$ cat config.mk
export PLATFORM = asap7
export DESIGN_NAME = reg_access_master_flat
export DESIGN_NICKNAME = d
export VERILOG_FILES = /design/src/rtl/reg_access_pkg.sv /design/src/rtl/reg_access_master_if.sv /design/src/rtl/reg_access_master.sv /design/src/flat_wrapper.sv
export SDC_FILE = /design/constraint.sdc
export NUM_CORES = 1
export LEC_CHECK = 0
export BUFFER_PORTS_ARGS = -buffer_cell BUFx2_ASAP7_75t_R
export CAP_MARGIN = 40
export CORE_AREA = 2 2 17.1 17.3
export CORNER = TC
export DETAILED_ROUTE_END_ITERATION = 12
export DIE_AREA = 0 0 19.1 19.3
export PLACE_DENSITY = 0.74
export SLEW_MARGIN = 20
export SYNTH_ARGS = -nofsm -noshare
export SYNTH_HDL_FRONTEND = slang
export SYNTH_SLANG_ARGS = --single-unit
$ cat constraint.sdc
# times in ps, capacitances in fF
create_clock -name clk -period 417 [get_ports clk]
set_input_delay 83.4 -clock clk [delete_from_list [all_inputs] [get_ports clk]]
set_output_delay 83.4 -clock clk [all_outputs]
set_load 1 [all_outputs]
$ cat src/rtl/reg_access_pkg.sv
// Shared constants and types for the master-side register-access initiator.
// State encodings stay as plain 3-bit localparams so legacy code can use them.
package reg_access_pkg;

    localparam int DATA_W       = 32;
    localparam int REG_NUM_BITS = 4;

    // Number of cycles between the read strobe and a valid readback word.
    localparam int RDBK_LAT   = 1;
    localparam int WAIT_CNT_W = (RDBK_LAT > 1) ? $clog2(RDBK_LAT) : 1;

    localparam logic [2:0] ST_IDLE   = 3'd0;
    localparam logic [2:0] ST_LOAD   = 3'd1;
    localparam logic [2:0] ST_CHECK  = 3'd2;
    localparam logic [2:0] ST_ACCESS = 3'd3;
    localparam logic [2:0] ST_WAIT   = 3'd4;
    localparam logic [2:0] ST_RESP   = 3'd5;

    typedef struct packed {
        logic              write;
        logic [DATA_W-1:0] addr;
        logic [DATA_W-1:0] wdata;
    } req_t;

endpackage

$ cat src/rtl/reg_access_master_if.sv
// Request/response handshake plus the shared bus toward the register block.
// The master modport is the initiator; the slave modport is its environment.
interface reg_access_master_if;
    import reg_access_pkg::*;

    logic              req_valid;
    logic              req_ready;
    logic              req_write;
    logic [DATA_W-1:0] req_addr;
    logic [DATA_W-1:0] req_wdata;

    logic              rsp_valid;
    logic              rsp_ready;
    logic [DATA_W-1:0] rsp_rdata;
    logic              rsp_error;

    logic [DATA_W-1:0] reg_data_out;
    logic [DATA_W-1:0] reg_data_in;
    logic              reg_num_le;
    logic              reg_wr_en;
    logic              reg_rd_en;
    logic              reg_illegal;

    modport master (
        input  req_valid, req_write, req_addr, req_wdata,
        input  rsp_ready, reg_data_in, reg_illegal,
        output req_ready, rsp_valid, rsp_rdata, rsp_error,
        output reg_data_out, reg_num_le, reg_wr_en, reg_rd_en
    );

    modport slave (
        output req_valid, req_write, req_addr, req_wdata,
        output rsp_ready, reg_data_in, reg_illegal,
        input  req_ready, rsp_valid, rsp_rdata, rsp_error,
        input  reg_data_out, reg_num_le, reg_wr_en, reg_rd_en
    );

endinterface

$ cat src/rtl/reg_access_master.sv
// Sequences address load, legality check, one-cycle write/read strobe and
// readback capture for each register request; every output is a flop.
module reg_access_master
    import reg_access_pkg::*;
#(
    parameter bit ADDR_CACHE = 1'b1
) (
    input  logic                clk,
    input  logic                reset,
    reg_access_master_if.master bus
);

    logic [2:0]            state_q, state_d;
    req_t                  req_q, req_d;
    logic                  cache_valid_q, cache_valid_d;
    logic [DATA_W-1:0]     cache_addr_q, cache_addr_d;
    logic [WAIT_CNT_W-1:0] wait_cnt_q, wait_cnt_d;

    logic                  req_ready_q, req_ready_d;
    logic                  rsp_valid_q, rsp_valid_d;
    logic                  rsp_error_q, rsp_error_d;
    logic [DATA_W-1:0]     rsp_rdata_q, rsp_rdata_d;
    logic [DATA_W-1:0]     reg_data_out_q, reg_data_out_d;
    logic                  reg_num_le_q, reg_num_le_d;
    logic                  reg_wr_en_q, reg_wr_en_d;
    logic                  reg_rd_en_q, reg_rd_en_d;

    logic req_fire;
    logic rsp_fire;
    logic cache_hit;

    assign req_fire  = bus.req_valid && req_ready_q;
    assign rsp_fire  = rsp_valid_q && bus.rsp_ready;
    // Only numbers that passed the legality check are ever cached.
    assign cache_hit = ADDR_CACHE && cache_valid_q && (bus.req_addr == cache_addr_q);

    always_comb begin
        // NOTE: every signal gets a default first so no path infers a latch.
        state_d       = state_q;
        req_d         = req_q;
        cache_valid_d = cache_valid_q;
        cache_addr_d  = cache_addr_q;
        wait_cnt_d    = wait_cnt_q;
        rsp_error_d   = rsp_error_q;
        rsp_rdata_d   = rsp_rdata_q;

        case (state_q)
            ST_IDLE: begin
                if (req_fire) begin
                    req_d.write = bus.req_write;
                    req_d.addr  = bus.req_addr;
                    req_d.wdata = bus.req_wdata;
                    state_d     = cache_hit ? ST_ACCESS : ST_LOAD;
                end
            end
            ST_LOAD: begin
                state_d = ST_CHECK;
            end
            ST_CHECK: begin
                if (bus.reg_illegal) begin
                    cache_valid_d = 1'b0;
                    rsp_error_d   = 1'b1;
                    state_d       = ST_RESP;
                end else begin
                    cache_valid_d = 1'b1;
                    cache_addr_d  = req_q.addr;
                    state_d       = ST_ACCESS;
                end
            end
            ST_ACCESS: begin
                if (req_q.write) begin
                    state_d = ST_RESP;
                end else begin
                    wait_cnt_d = WAIT_CNT_W'(RDBK_LAT - 1);
                    state_d    = ST_WAIT;
                end
            end
            ST_WAIT: begin
                if (wait_cnt_q == '0) begin
                    rsp_rdata_d = bus.reg_data_in;
                    state_d     = ST_RESP;
                end else begin
                    wait_cnt_d = wait_cnt_q - WAIT_CNT_W'(1);
                end
            end
            ST_RESP: begin
                if (rsp_fire) begin
                    rsp_error_d = 1'b0;
                    rsp_rdata_d = '0;
                    state_d     = ST_IDLE;
                end
            end
            default: begin
                state_d = ST_IDLE;
            end
        endcase
    end

    // Outputs are decoded from the next state so they are valid the same
    // cycle the state register enters that state.
    always_comb begin
        req_ready_d    = (state_d == ST_IDLE);
        rsp_valid_d    = (state_d == ST_RESP);
        reg_num_le_d   = (state_d == ST_LOAD);
        reg_wr_en_d    = (state_d == ST_ACCESS) &&  req_d.write;
        reg_rd_en_d    = (state_d == ST_ACCESS) && !req_d.write;
        reg_data_out_d = reg_data_out_q;
        if (state_d == ST_LOAD) begin
            reg_data_out_d = req_d.addr;
        end else if (state_d == ST_ACCESS) begin
            reg_data_out_d = req_d.wdata;
        end
    end

    always_ff @(posedge clk) begin
        // NOTE: state is updated with non-blocking assignments so every flop
        // samples the pre-edge value regardless of statement order.
        if (reset) begin
            state_q        <= ST_IDLE;
            cache_valid_q  <= 1'b0;
            wait_cnt_q     <= '0;
            req_ready_q    <= 1'b0;
            rsp_valid_q    <= 1'b0;
            rsp_error_q    <= 1'b0;
            rsp_rdata_q    <= '0;
            reg_data_out_q <= '0;
            reg_num_le_q   <= 1'b0;
            reg_wr_en_q    <= 1'b0;
            reg_rd_en_q    <= 1'b0;
        end else begin
            state_q        <= state_d;
            cache_valid_q  <= cache_valid_d;
            wait_cnt_q     <= wait_cnt_d;
            req_ready_q    <= req_ready_d;
            rsp_valid_q    <= rsp_valid_d;
            rsp_error_q    <= rsp_error_d;
            rsp_rdata_q    <= rsp_rdata_d;
            reg_data_out_q <= reg_data_out_d;
            reg_num_le_q   <= reg_num_le_d;
            reg_wr_en_q    <= reg_wr_en_d;
            reg_rd_en_q    <= reg_rd_en_d;
        end
    end

    // NOTE: payload registers carry no reset; they are only consumed while
    // the state or cache_valid_q says they hold something meaningful.
    always_ff @(posedge clk) begin
        req_q        <= req_d;
        cache_addr_q <= cache_addr_d;
    end

    assign bus.req_ready    = req_ready_q;
    assign bus.rsp_valid    = rsp_valid_q;
    assign bus.rsp_error    = rsp_error_q;
    assign bus.rsp_rdata    = rsp_rdata_q;
    assign bus.reg_data_out = reg_data_out_q;
    assign bus.reg_num_le   = reg_num_le_q;
    assign bus.reg_wr_en    = reg_wr_en_q;
    assign bus.reg_rd_en    = reg_rd_en_q;

endmodule

$ cat src/flat_wrapper.sv
// flat-port wrapper written by rule: the top's interface ports become plain ports
module reg_access_master_flat import reg_access_pkg::*;
#(
    parameter bit ADDR_CACHE = 1'b1
)
  (clk, reset, bus_req_valid, bus_req_write, bus_req_addr, bus_req_wdata, bus_rsp_ready, bus_reg_data_in, bus_reg_illegal, bus_req_ready, bus_rsp_valid, bus_rsp_rdata, bus_rsp_error, bus_reg_data_out, bus_reg_num_le, bus_reg_wr_en, bus_reg_rd_en);
  reg_access_master_if bus_i ();
  input  logic clk;
  input  logic reset;
  input wire logic [$bits(bus_i.req_valid)-1:0] bus_req_valid;
  input wire logic [$bits(bus_i.req_write)-1:0] bus_req_write;
  input wire logic [$bits(bus_i.req_addr)-1:0] bus_req_addr;
  input wire logic [$bits(bus_i.req_wdata)-1:0] bus_req_wdata;
  input wire logic [$bits(bus_i.rsp_ready)-1:0] bus_rsp_ready;
  input wire logic [$bits(bus_i.reg_data_in)-1:0] bus_reg_data_in;
  input wire logic [$bits(bus_i.reg_illegal)-1:0] bus_reg_illegal;
  output wire logic [$bits(bus_i.req_ready)-1:0] bus_req_ready;
  output wire logic [$bits(bus_i.rsp_valid)-1:0] bus_rsp_valid;
  output wire logic [$bits(bus_i.rsp_rdata)-1:0] bus_rsp_rdata;
  output wire logic [$bits(bus_i.rsp_error)-1:0] bus_rsp_error;
  output wire logic [$bits(bus_i.reg_data_out)-1:0] bus_reg_data_out;
  output wire logic [$bits(bus_i.reg_num_le)-1:0] bus_reg_num_le;
  output wire logic [$bits(bus_i.reg_wr_en)-1:0] bus_reg_wr_en;
  output wire logic [$bits(bus_i.reg_rd_en)-1:0] bus_reg_rd_en;
  assign bus_i.req_valid = bus_req_valid;
  assign bus_i.req_write = bus_req_write;
  assign bus_i.req_addr = bus_req_addr;
  assign bus_i.req_wdata = bus_req_wdata;
  assign bus_i.rsp_ready = bus_rsp_ready;
  assign bus_i.reg_data_in = bus_reg_data_in;
  assign bus_i.reg_illegal = bus_reg_illegal;
  assign bus_req_ready = bus_i.req_ready;
  assign bus_rsp_valid = bus_i.rsp_valid;
  assign bus_rsp_rdata = bus_i.rsp_rdata;
  assign bus_rsp_error = bus_i.rsp_error;
  assign bus_reg_data_out = bus_i.reg_data_out;
  assign bus_reg_num_le = bus_i.reg_num_le;
  assign bus_reg_wr_en = bus_i.reg_wr_en;
  assign bus_reg_rd_en = bus_i.reg_rd_en;
  reg_access_master #(.ADDR_CACHE(ADDR_CACHE)) u_core (.clk(clk), .reset(reset), .bus(bus_i));
endmodule
After elaboration in Yosys (flattened, before gate mapping)
Index checks and enable logic that the tools add are counted.
Cells by class
  add/sub/neg operators: 1
  equality and inequality tests: 13
  muxes and demuxes: 21
  bitwise gates (word level): 1
  reduce and logical (&&, ||, !) cells: 16
Operators with widths (count)
  two-way mux 65 bit: 2
  two-way mux 32 bit: 4
  one-hot mux 32 bit (2 select lines): 1
  == test 32 bit: 1
  one-hot mux 3 bit (6 select lines): 1
  two-way mux 3 bit: 4
  == test 3 x 2 -> 1 bit (second input constant): 3
  == test 3 bit (second input constant): 3
  nonzero test 2 bit: 4
  == test 3 x 1 -> 1 bit (second input constant): 2
  logical NOT 3 bit: 2
  two-way mux 1 bit: 6
  != test 2 bit (second input constant): 3
  AND reduction 3 bit: 2
  logical AND 1 bit: 5
  one-hot mux 1 bit (2 select lines): 2
  AND reduction 2 bit: 2
  two-way mux 2 bit: 1
  != test 2 x 1 -> 1 bit (second input constant): 1
  logical NOT 1 bit: 1
  inverter 1 bit: 1
  subtractor 1 bit (second input constant): 1
Storage, ports and cells
  flip-flop bits (word level): 172
  bits of input ports: 102
  word-level logic and storage cells: 67

Depth between registers and ports, before layout
Gate-level depths: netlist (run 1).
  depth in word-level cells: 8
  gate-level depth with buffers: 10
  mapped depth without buffers: 6

Worst setup path before layout (run 1)
OpenSTA, ideal clock, no wires.
  kind: input to register
  start point: in bus_req_addr[20]
  end point: reg u_core.reg_data_out_q[10] (netlist: u_core.bus.reg_data_out[10])
  arrival: 322.6 ps
  data required time: 396.0 ps
  setup slack: 73.4 ps
  cell stages on the path: 8
  cells stage by stage: XNOR2x2 > OR4x1 > OR5x1 > OR3x1 > BUFx6f > AND2x4 > BUFx12f > AOI211x1
On the way
  cells in the longest elaborated chain, start to end: 7
  elaborated cells on any way between the ends: 9
  classes of those cells: 3 x eq/ne; 4 x mux; 2 x reduce/logical
Ends and longest elaborated chain
  from (decl): line flat_wrapper.sv:12  | input wire logic [$bits(bus_i.req_addr)-1:0] bus_req_addr;
  == test 32 bit *: line reg_access_master.sv:35  | assign cache_hit = ADDR_CACHE && cache_valid_q && (bus.req_addr == cache_addr_q);
  logical AND 1 bit *: line reg_access_master.sv:35
  two-way mux 2 bit *: line reg_access_master.sv:53  | state_d = cache_hit ? ST_ACCESS : ST_LOAD;
  two-way mux 3 bit *: line reg_access_master.sv:49  | if (req_fire) begin
  one-hot mux 3 bit (6 select lines) *: line reg_access_master.sv:47  | case (state_q)
  == test 3 x 1 -> 1 bit or == test 3 x 2 -> 1 bit (tied branches): line reg_access_master.sv:108, reg_access_master.sv:110
  two-way mux 32 bit or nonzero test 2 bit (tied branches)
  to (signal assigned): line reg_access_master.sv:138  | reg_data_out_q <= reg_data_out_d;
  to (decl): line reg_access_master.sv:23  | logic [DATA_W-1:0] reg_data_out_q, reg_data_out_d;
Every way passes the cells marked *; elsewhere a longest branch is shown, timed or not.
A chain may end at the register's enable or synchronous reset.

Final worst setup path (run 1)
  start point: reg u_core.state_q[1]
  end point: reg u_core.reg_data_out_q[11] (netlist: u_core.bus.reg_data_out[11])
On the way
  cells in the longest elaborated chain, start to end: 4
  elaborated cells on any way between the ends: 16
  classes of those cells: 7 x eq/ne; 7 x mux; 2 x reduce/logical
Ends and longest elaborated chain
  from (decl): line reg_access_master.sv:13  | logic [2:0] state_q, state_d;
  from (signal assigned): line reg_access_master.sv:131  | state_q <= state_d;
  == test 3 bit, or another cell as far along: line reg_access_master.sv:47
  one-hot mux 3 bit (6 select lines) or two-way mux 65 bit (tied branches): line reg_access_master.sv:47
  == test 3 x 1 -> 1 bit, or another cell as far along: line reg_access_master.sv:108  | if (state_d == ST_LOAD) begin
  two-way mux 32 bit or nonzero test 2 bit (tied branches)
Parallel ways exist; a longest one is shown, timed or not. The select of a mux whose other input is x is not followed.

==> results.py, run 1 <==
metrics = {
    "outcome": {
        "run_status": "completed",
    },
    "power_and_ir_drop": {
        "p_leak_nw": 117,
        "power.ir.vdd_worst_mv": 4.64,
        "cellPowerDensity_mw_per_mm2": 16700,
    },
    "sta": {
        "max-slew-margin-rel": 0.475,
        "maxSlewViolCount": 0,
        "final_critical_path_setup_slack_ps": 40.9,
        "final.min_clock_period_ps": 376,
        "setup-tns-final_ps": 0,
        "finalHoldViolations": 0,
        "tightest_slew_ps": 168,
        "final-setup-viol-count": 0,
        "fin_hold_ws_ps": 20.9,
        "max_freq_ghz": 2.66,
        "min_period_over_period": 0.902,
        "timing.clock.skew_ps": 7.62,
        "grt_setup_unrepaired": "no",
    },
    "logic_synthesis": {
        "synth_flop_cell": "DFFHQNx1",
        "synth.yosys.warnings": 1,
        "synth_fp_nets": 918,
        "syn-cell-area_um2": 112,
        "synth.avg_cell_area_um2": 0.138,
        "synth-seq-cells": 171,
        "post_synth_arst_share": 0,
        "synth.distinct_cells": 31,
        "sequential_area_share_after_synthesis": 0.443,
        "syn-instance-count": 816,
    },
    "min_path": {
        "hold_path_end": "u_core.req_q[9]$_DFF_P_",
        "timing.hold.worst.class": "input pin to register",
        "min-delay-start": "bus_req_wdata[9]",
        "worst_hold_path.num_cells": 2,
    },
    "drt": {
        "drt-m2-wl_um": 985,
        "viasPerCell": 6.76,
        "route.m3.wl_um": 968,
        "route.vias.total": 7348,
        "wl_m4_um": 204,
        "drt_pass1_iterations": 4,
        "remaining_drc_errors": 0,
        "routed_wirelength_um": 2370,
        "drt_iter0_drc": 161,
        "drtAntennaViolNets": 0,
        "post_drt_wl_per_cell_um": 2.18,
    },
    "worst_setup_path": {
        "crit_reg_reg_startpoint": "u_core.state_q[1]$_SDFF_PP0_",
        "critical-path-slowest-cell": "DFFHQNx1",
        "worstPathCellList": "NAND2x2 > OR5x1 > OR5x1 > OR3x1 > BUFx3 > AOI211x1 > AOI211x1",
        "critical_path_class": "register to register",
        "critPathRequiredTime_ps": 493,
        "cp_num_buf_inv": 1,
        "critical_path.endpoint_type": "register",
        "crit_arrival_ps": 452,
        "timing.reg2reg.worst_path_depth": 7,
        "worst_setup_path_start_kind": "register",
        "crit_family": "simple AND/OR/NAND/NOR gates",
        "regToRegEndpoint": "u_core.bus.reg_data_out[11]$_SDFFE_PP0P_",
        "crit_path_max_fanout": 25,
        "reg2reg_slack_ps": 41,
        "critical_path.max_stage_delay_ps": 79,
    },
    "final_layout": {
        "layout.core_utilization": 0.576,
        "post_route_standard_cell_area_excluding_fillers_um2": 131,
        "nets": 1064,
        "antenna_cells_inserted": 0,
        "layout.cells.most_common_list": "BUFx2 (171), DFFHQNx1 (171), INVx1 (79)",
        "area_growth_pct": 16.2,
        "layout-drive-gt1-share": 0.403,
    },
    "grt": {
        "grt_first_pass_wirelength_um": 3580,
        "globalRouteOverflowTotal": 0,
        "vias_in_the_first_global_route": 6612,
        "pin_count_of_the_biggest_net_entering_global_routing": 60,
        "gr-usage-all-layers": 0.0763,
    },
    "cts": {
        "cts-buffers-inserted": 17,
        "clockRootBuffer": "BUFx4",
        "tritoncts_clock_tree": "built",
        "clk_path_buf_depth": 2,
        "cts_hold_buf": 0,
        "worst_skew_pair.late_latency_ps": 87,
        "clock-sinks": 171,
        "post_cts_resized": 0,
        "ctsHtreeMaxLevel": 4,
        "cts_setup_buffers": 0,
        "cts.clk_slew.worst_paths_ps": 17,
    },
    "placement": {
        "gp_congestion": 0.573,
        "hpwl_um": 1790,
        "port_buffers": 171,
        "preCtsSetupSlack_ps": 19.1,
        "dpl_cell_area_um2": 125,
    },
    "run": {
        "drv_cap": 0,
    },
    "floorplanning": {
        "initial_core_utilization": 0.496,
        "placeableCoreArea_um2": 227,
        "std_cell_rows": 56,
        "chipHeight_um": 19.3,
        "die_width_um": 19.1,
        "design.portCount": 172,
        "die-area_um2": 369,
    },
}
==> per-stage QoR <==
step	total power, mW	std cells
2_1_floorplan	1.60	816
3_3_place_gp	1.72	1055
3_5_place_dp	1.73	1055
4_1_cts	2.19	1087
5_1_grt	2.25	1087
6_report	2.18	1087
==> metal layers <==
layer  share of wire  track usage
M2              0.42        0.182
M3              0.41        0.128
M4             0.086       0.0275
M5             0.090       0.0409
M6                 0            0
M7                 0            0
==> cells in the mapped netlist (3+ instances only) <==
cell      number  share of area
OR5x1          4         0.0041
OR3x1         11         0.0086
OA21x2        61          0.055
AOI21x1       32          0.033
AND2x2        69          0.054
NOR2x1        70          0.054
OA211x2       14          0.015
NAND2x1       59          0.046
BUFx3          5         0.0039
INVx1         79          0.031
DFFHQNx1     171           0.44
XNOR2x2       26          0.037
BUFx2         49          0.032
OR4x1          7         0.0064
AOI211x1      51          0.079
AND5x1         7         0.0073
AO21x1        69          0.054
BUFx12f        3         0.0070
AND3x1        11         0.0086
==> worst max path at each step <==
stage / endpoint / depth (start not counted) / from / slack [ps]
after floorplan: u_core.bus.reg_data_out[10]$_SDFFE_PP0P_ / 8 / bus_req_addr[20] / 73
after global routing: u_core.bus.reg_data_out[11]$_SDFFE_PP0P_ / 7 / u_core.state_q[1]$_SDFF_PP0_ / 27
final: u_core.bus.reg_data_out[11]$_SDFFE_PP0P_ / 7 / u_core.state_q[1]$_SDFF_PP0_ / 41
after detailed placement: u_core.bus.reg_data_out[11]$_SDFFE_PP0P_ / 8 / bus_req_addr[4] / 19
after CTS: u_core.bus.reg_data_out[14]$_SDFFE_PP0P_ / 7 / u_core.state_q[1]$_SDFF_PP0_ / 42
after global placement: u_core.bus.reg_data_out[8]$_SDFFE_PP0P_ / 8 / bus_req_addr[4] / 23
==> sequential cells by signal, summed over array words and instances (netlist names), 3 cells and up <==
name and count:
u_core.bus.reg_data_out 32, u_core.bus.rsp_rdata 32, u_core.state_q 3, u_core.req_q 65, u_core.cache_addr_q 32
==> logic make-up (layout without fill, tap and decap cells) <==
kind of cell / count (synthesis) / count (layout) / share of synthesized area
XOR/XNOR: 28 / 28 / 0.0402
buffers and inverters: 139 / 298 / 0.0765
AND/OR/NAND/NOR: 245 / 245 / 0.197
flip-flops: 171 / 171 / 0.443
AO/OA/AOI/OAI: 233 / 233 / 0.243
==> area by class of cell <==
type,count,area [um^2]
clock buffers,24,5.32
clock inverters,8,0.758
fillers,1194,96.2
inverters,80,3.51
multi-input cells,506,54.0
flip-flops and latches,171,49.9
well taps,112,3.27
repair buffers,186,14.0
==> where the power goes <==
group	switching [mW]	leakage [nW]	internal (mW)
Sequential	0.114	38.3	0.827
Clock	0.194	8.99	0.278
Combinational	0.394	69.7	0.370
(Power assumes the default switching activity.)
==> run 2: changes to the inputs <==
- CAP_MARGIN: 40 -> 25
- GPL_TIMING_DRIVEN: unset -> 1
- PLACE_DENSITY: 0.74 -> 0.8
==> run 2 against run 1 <==
Net effect: power down 2.5%; critical path type unchanged; wire length up 1.7%; via count up 0.41%; clock skew down 0.20 ps; clock power down 11%; largest cell class unchanged; die area unchanged; flip-flop and latch count unchanged; fmax up 4.0%; critical endpoint is now u_core.bus.reg_data_out[28]$_SDFFE_PP0P_; count of clock-buffer cells in the layout down 3; combinational power about the same.
==> results.py, run 2 (synthesis results as in run 1) <==
metrics = {
    "worst_setup_path": {
        "critical_path.endpoint_type": "register",
        "critical_path_class": "register to register",
        "worst_setup_path_start_kind": "register",
        "crit_arrival_ps": 431,
        "critPathRequiredTime_ps": 487,
        "crit_path_max_fanout": 27,
    },
    "grt": {
        "grt_first_pass_wirelength_um": 3640,
        "pin_count_of_the_biggest_net_entering_global_routing": 75,
        "vias_in_the_first_global_route": 6652,
        "gr-usage-all-layers": 0.0779,
        "globalRouteOverflowTotal": 0,
    },
    "placement": {
        "gp_congestion": 0.574,
        "hpwl_um": 1830,
        "numPlacedInstances": 1053,
        "dpl_cell_area_um2": 125,
        "port_buffers": 171,
    },
    "drt": {
        "drtAntennaViolNets": 0,
        "viasPerCell": 6.80,
        "routed_wirelength_um": 2410,
        "drt_iter0_drc": 192,
        "drt_pass1_iterations": 4,
        "route.vias.total": 7378,
        "remaining_drc_errors": 0,
        "post_drt_wl_per_cell_um": 2.22,
    },
    "final_layout": {
        "finish.cell_count_without_fillers": 1085,
        "seqCellArea_um2": 49.9,
        "top_register": "u_core.req_q",
        "combined_area_of_the_multi_input_logic_cells_um2": 54.0,
        "nets": 1062,
        "post_route_standard_cell_area_excluding_fillers_um2": 130,
        "layout-drive-gt1-share": 0.402,
        "area_growth_pct": 15.9,
        "antenna_cells_inserted": 0,
        "filler_cell_count": 1137,
        "largest_register_ffs": 65,
        "layout.cells.most_common_list": "BUFx2 (171), DFFHQNx1 (171), INVx1 (79)",
    },
    "floorplanning": {
        "placeableCoreArea_um2": 227,
        "design.portCount": 172,
        "initial_core_utilization": 0.496,
        "std_cell_rows": 56,
        "die-area_um2": 369,
        "chipHeight_um": 19.3,
        "die_width_um": 19.1,
    },
    "cts": {
        "clock-sinks": 171,
        "ctsHtreeMaxLevel": 4,
        "cts.clk_slew.worst_paths_ps": 18,
        "cts_setup_buffers": 0,
        "tritoncts_clock_tree": "built",
        "post_cts_resized": 0,
        "clockRootBuffer": "BUFx4",
        "clk_path_buf_depth": 2,
        "cts-buffers-inserted": 17,
        "worst_skew_pair.late_latency_ps": 88,
        "cts_hold_buf": 0,
    },
    "power_and_ir_drop": {
        "power.ir.vdd_worst_mv": 5.28,
        "p_leak_nw": 115,
        "cellPowerDensity_mw_per_mm2": 16300,
    },
    "sta": {
        "finalHoldViolations": 0,
        "max-slew-margin-rel": 0.480,
        "max_freq_ghz": 2.77,
        "final-setup-viol-count": 0,
        "final.min_clock_period_ps": 362,
        "grt_setup_unrepaired": "no",
        "setup-tns-final_ps": 0,
        "maxSlewViolCount": 0,
        "fin_hold_ws_ps": 20.1,
        "tightest_slew_ps": 166,
        "min_period_over_period": 0.867,
        "timing.clock.skew_ps": 7.42,
    },
    "run": {
        "drv_cap": 0,
    },
    "min_path": {
        "timing.hold.worst.class": "input pin to register",
    },
    "outcome": {
        "run_status": "completed",
    },
}
==> run 2: area by class of cell <==
class,instances,area share
clock inverters,11,0.0141
multi-input cells,506,0.414
well taps,112,0.0250
inverters,80,0.0269
repair buffers,184,0.107
clock buffers,21,0.0307
flip-flops and latches,171,0.382
==> run 2: layer usage <==
layer  wire length (um)  track usage  part of all wire  up-vias
M7                    0            0                 0        -
M6                    0            0                 0        0
M5                  207       0.0407             0.086        0
M4                  242       0.0307              0.10      141
M3                 1040        0.138              0.43      415
M2                  926        0.175              0.38     3838
M1                    -            -                 -     2984
==> run 2: final timing paths <==
kind | from | endpoint | slack, ps | cells past startpoint
setup / recovery | u_core.state_q[1]$_SDFF_PP0_ | u_core.bus.reg_data_out[28]$_SDFFE_PP0P_ | 55 | 6
hold / removal | bus_req_wdata[10] | u_core.req_q[10]$_DFF_P_ | 20 | 2
setup reg to reg | u_core.state_q[1]$_SDFF_PP0_ | u_core.bus.reg_data_out[28]$_SDFFE_PP0P_ | 55 | 6
hold reg to reg | u_core.cache_addr_q[13]$_DFFE_PP_ | u_core.cache_addr_q[13]$_DFFE_PP_ | 56 | 1
==> run 2: worst max-delay path, stage by stage (launching register included) <==
cell      delay [ps]
DFFHQNx1          79
NAND2x2           21
OR5x1             47
OR5x1             56
OR3x1             57
AND2x4            50
AOI211x1          22
==> run 2: where the power goes <==
part	internal, mW	switching, mW
clock network	0.214	0.206
registers	0.826	0.114
logic	0.368	0.396
==> run 2: per-stage QoR <==
stage | utilization | power (mW) | setup slack (ps)
global route | 0.575 | 2.19 | 41.8
finish | 0.575 | 2.12 | 55.3
CTS | 0.575 | 2.13 | 59.7
global placement | 0.549 | 1.72 | 31.8
detailed placement | 0.549 | 1.73 | 28.5
floorplan | - | 1.60 | 73.4
==> run 3: changes to the inputs <==
- CORE_AREA: 2 2 17.1 17.3 -> 2 2 18.9 15.8
- DIE_AREA: 0 0 19.1 19.3 -> 0 0 20.9 17.8
==> run 3 against run 2 <==
Net effect: global-route usage is 0.19 points higher; hold slack better by 2.1 ps; die area is 0.92% higher; core utilization hardly changed; largest power group unchanged; critical endpoint is now u_core.bus.reg_data_out[30]$_SDFFE_PP0P_; via count is 2.3% higher; flip-flop and latch count stayed put; sequential power hardly changed; clock skew is 1.0 ps lower; cell area is 0.21% higher; non-clock buffer count is 2 lower; critical path depth is 1 higher.
==> results.py, run 3 (synthesis results as in run 1) <==
metrics = {
    "outcome": {
        "run_status": "completed",
    },
    "final_layout": {
        "filler_cell_count": 1151,
        "nets": 1060,
        "area_growth_pct": 16.2,
        "post_route_standard_cell_area_excluding_fillers_um2": 131,
        "layout-drive-gt1-share": 0.400,
        "layout.cells.most_common_list": "BUFx2 (171), DFFHQNx1 (171), INVx1 (79)",
        "top_register": "u_core.req_q",
        "combined_area_of_the_multi_input_logic_cells_um2": 54.0,
        "largest_register_ffs": 65,
        "antenna_cells_inserted": 0,
        "seqCellArea_um2": 49.9,
        "finish.cell_count_without_fillers": 1070,
    },
    "min_path": {
        "timing.hold.worst.class": "input pin to register",
        "worst_hold_path.num_cells": 2,
    },
    "cts": {
        "post_cts_resized": 0,
        "cts_hold_buf": 0,
        "cts.clk_slew.worst_paths_ps": 20,
        "worst_skew_pair.late_latency_ps": 86,
        "clock-sinks": 171,
        "cts-buffers-inserted": 17,
        "cts_setup_buffers": 0,
        "ctsHtreeMaxLevel": 4,
        "clk_path_buf_depth": 2,
        "clockRootBuffer": "BUFx4",
        "tritoncts_clock_tree": "built",
    },
    "worst_setup_path": {
        "critPathLaunch": "u_core.state_q[0]$_SDFF_PP0_",
        "crit_path_max_fanout": 83,
        "worst_setup_path_start_kind": "register",
        "critical_path.endpoint_type": "register",
        "critPathRequiredTime_ps": 484,
        "reg2reg_slack_ps": 32,
        "crit_arrival_ps": 452,
        "timing.reg2reg.worst_path_depth": 7,
        "critical_path_class": "register to register",
        "crit_reg_reg_startpoint": "u_core.state_q[0]$_SDFF_PP0_",
        "timing.critical_path.to": "u_core.bus.reg_data_out[30]$_SDFFE_PP0P_",
        "regToRegEndpoint": "u_core.bus.reg_data_out[30]$_SDFFE_PP0P_",
    },
    "sta": {
        "timing.clock.skew_ps": 6.39,
        "final-setup-viol-count": 0,
        "tightest_slew_ps": 206,
        "finalHoldViolations": 0,
        "max-slew-margin-rel": 0.357,
        "grt_setup_unrepaired": "no",
        "max_freq_ghz": 2.60,
        "final.min_clock_period_ps": 385,
        "final_critical_path_setup_slack_ps": 32.3,
        "setup-tns-final_ps": 0,
        "min_period_over_period": 0.922,
        "maxSlewViolCount": 0,
    },
    "drt": {
        "viasPerCell": 7.05,
        "routed_wirelength_um": 2490,
        "drtAntennaViolNets": 0,
        "drt_pass1_iterations": 4,
        "route.vias.total": 7548,
        "remaining_drc_errors": 0,
        "post_drt_wl_per_cell_um": 2.32,
        "drt_iter0_drc": 227,
    },
    "floorplanning": {
        "std_cell_rows": 50,
        "design.portCount": 172,
        "die_width_um": 20.9,
        "placeableCoreArea_um2": 227,
        "initial_core_utilization": 0.495,
        "chipHeight_um": 17.8,
        "die-area_um2": 372,
    },
    "placement": {
        "port_buffers": 171,
        "preCtsSetupSlack_ps": 32.1,
        "gp_congestion": 0.563,
        "hpwl_um": 1870,
        "numPlacedInstances": 1039,
        "dpl_cell_area_um2": 124,
    },
    "run": {
        "drv_cap": 0,
    },
    "grt": {
        "globalRouteOverflowTotal": 0,
        "vias_in_the_first_global_route": 6768,
        "gr-usage-all-layers": 0.0798,
        "grt_first_pass_wirelength_um": 3750,
        "pin_count_of_the_biggest_net_entering_global_routing": 84,
    },
    "power_and_ir_drop": {
        "p_leak_nw": 116,
        "cellPowerDensity_mw_per_mm2": 16600,
        "power.ir.vdd_worst_mv": 4.92,
    },
}
run 3: cell count changes in the layout (fill, tap and decap cells not counted), sizes merged:
cell	change
BUF	-1
INV	-3
CKINVDC	+1
run 3: worst min-delay path by stage:
stage	startpoint	endpoint	slack (ps)
6_report	bus_req_wdata[6]	u_core.req_q[6]$_DFF_P_	22
5_1_grt	bus_req_wdata[6]	u_core.req_q[6]$_DFF_P_	17
4_1_cts	bus_req_wdata[6]	u_core.req_q[6]$_DFF_P_	21
3_5_place_dp	u_core.cache_addr_q[31]$_DFFE_PP_	u_core.cache_addr_q[31]$_DFFE_PP_	55
3_3_place_gp	u_core.cache_addr_q[31]$_DFFE_PP_	u_core.cache_addr_q[31]$_DFFE_PP_	55
2_1_floorplan	u_core.cache_addr_q[31]$_DFFE_PP_	u_core.cache_addr_q[31]$_DFFE_PP_	53
run 3: stage by stage:
stage               power (mW)  hold slack (ps)   util
CTS                       2.18             20.6  0.575
floorplan                 1.60             53.3      -
finish                    2.17             22.2  0.575
global route              2.24             16.5  0.575
detailed placement        1.73             55.0  0.545
global placement          1.72             54.6  0.545
run 3: final cells by class:
type / count / share of cell area
repair buffers: 182 / 0.105
clock buffers: 22 / 0.0365
flip-flops and latches: 171 / 0.382
clock inverters: 9 / 0.0144
multi-input cells: 506 / 0.413
well taps: 100 / 0.0223
inverters: 80 / 0.0269
run 3: routing by layer:
layer	routed length (um)	GRT usage	share of wire
M2	984	0.189	0.40
M7	0	0	0
M5	215	0.0441	0.087
M3	993	0.128	0.40
M6	3	0	0.0012
M4	288	0.0371	0.12
run 3: worst max-delay path, stage by stage, from the launching register on:
cell and delay (ps):
DFFHQNx1 81, INVx2 27, OA211x2 40, AO21x1 34
OR3x1 35, BUFx10 32, AO21x1 47, AOI211x1 16
run 3: where the power goes:
group | total, mW | internal (mW) | leakage, nW | switching (mW)
logic | 0.768 | 0.368 | 69.3 | 0.399
clock network | 0.461 | 0.255 | 8.54 | 0.206
registers | 0.940 | 0.826 | 38.3 | 0.114
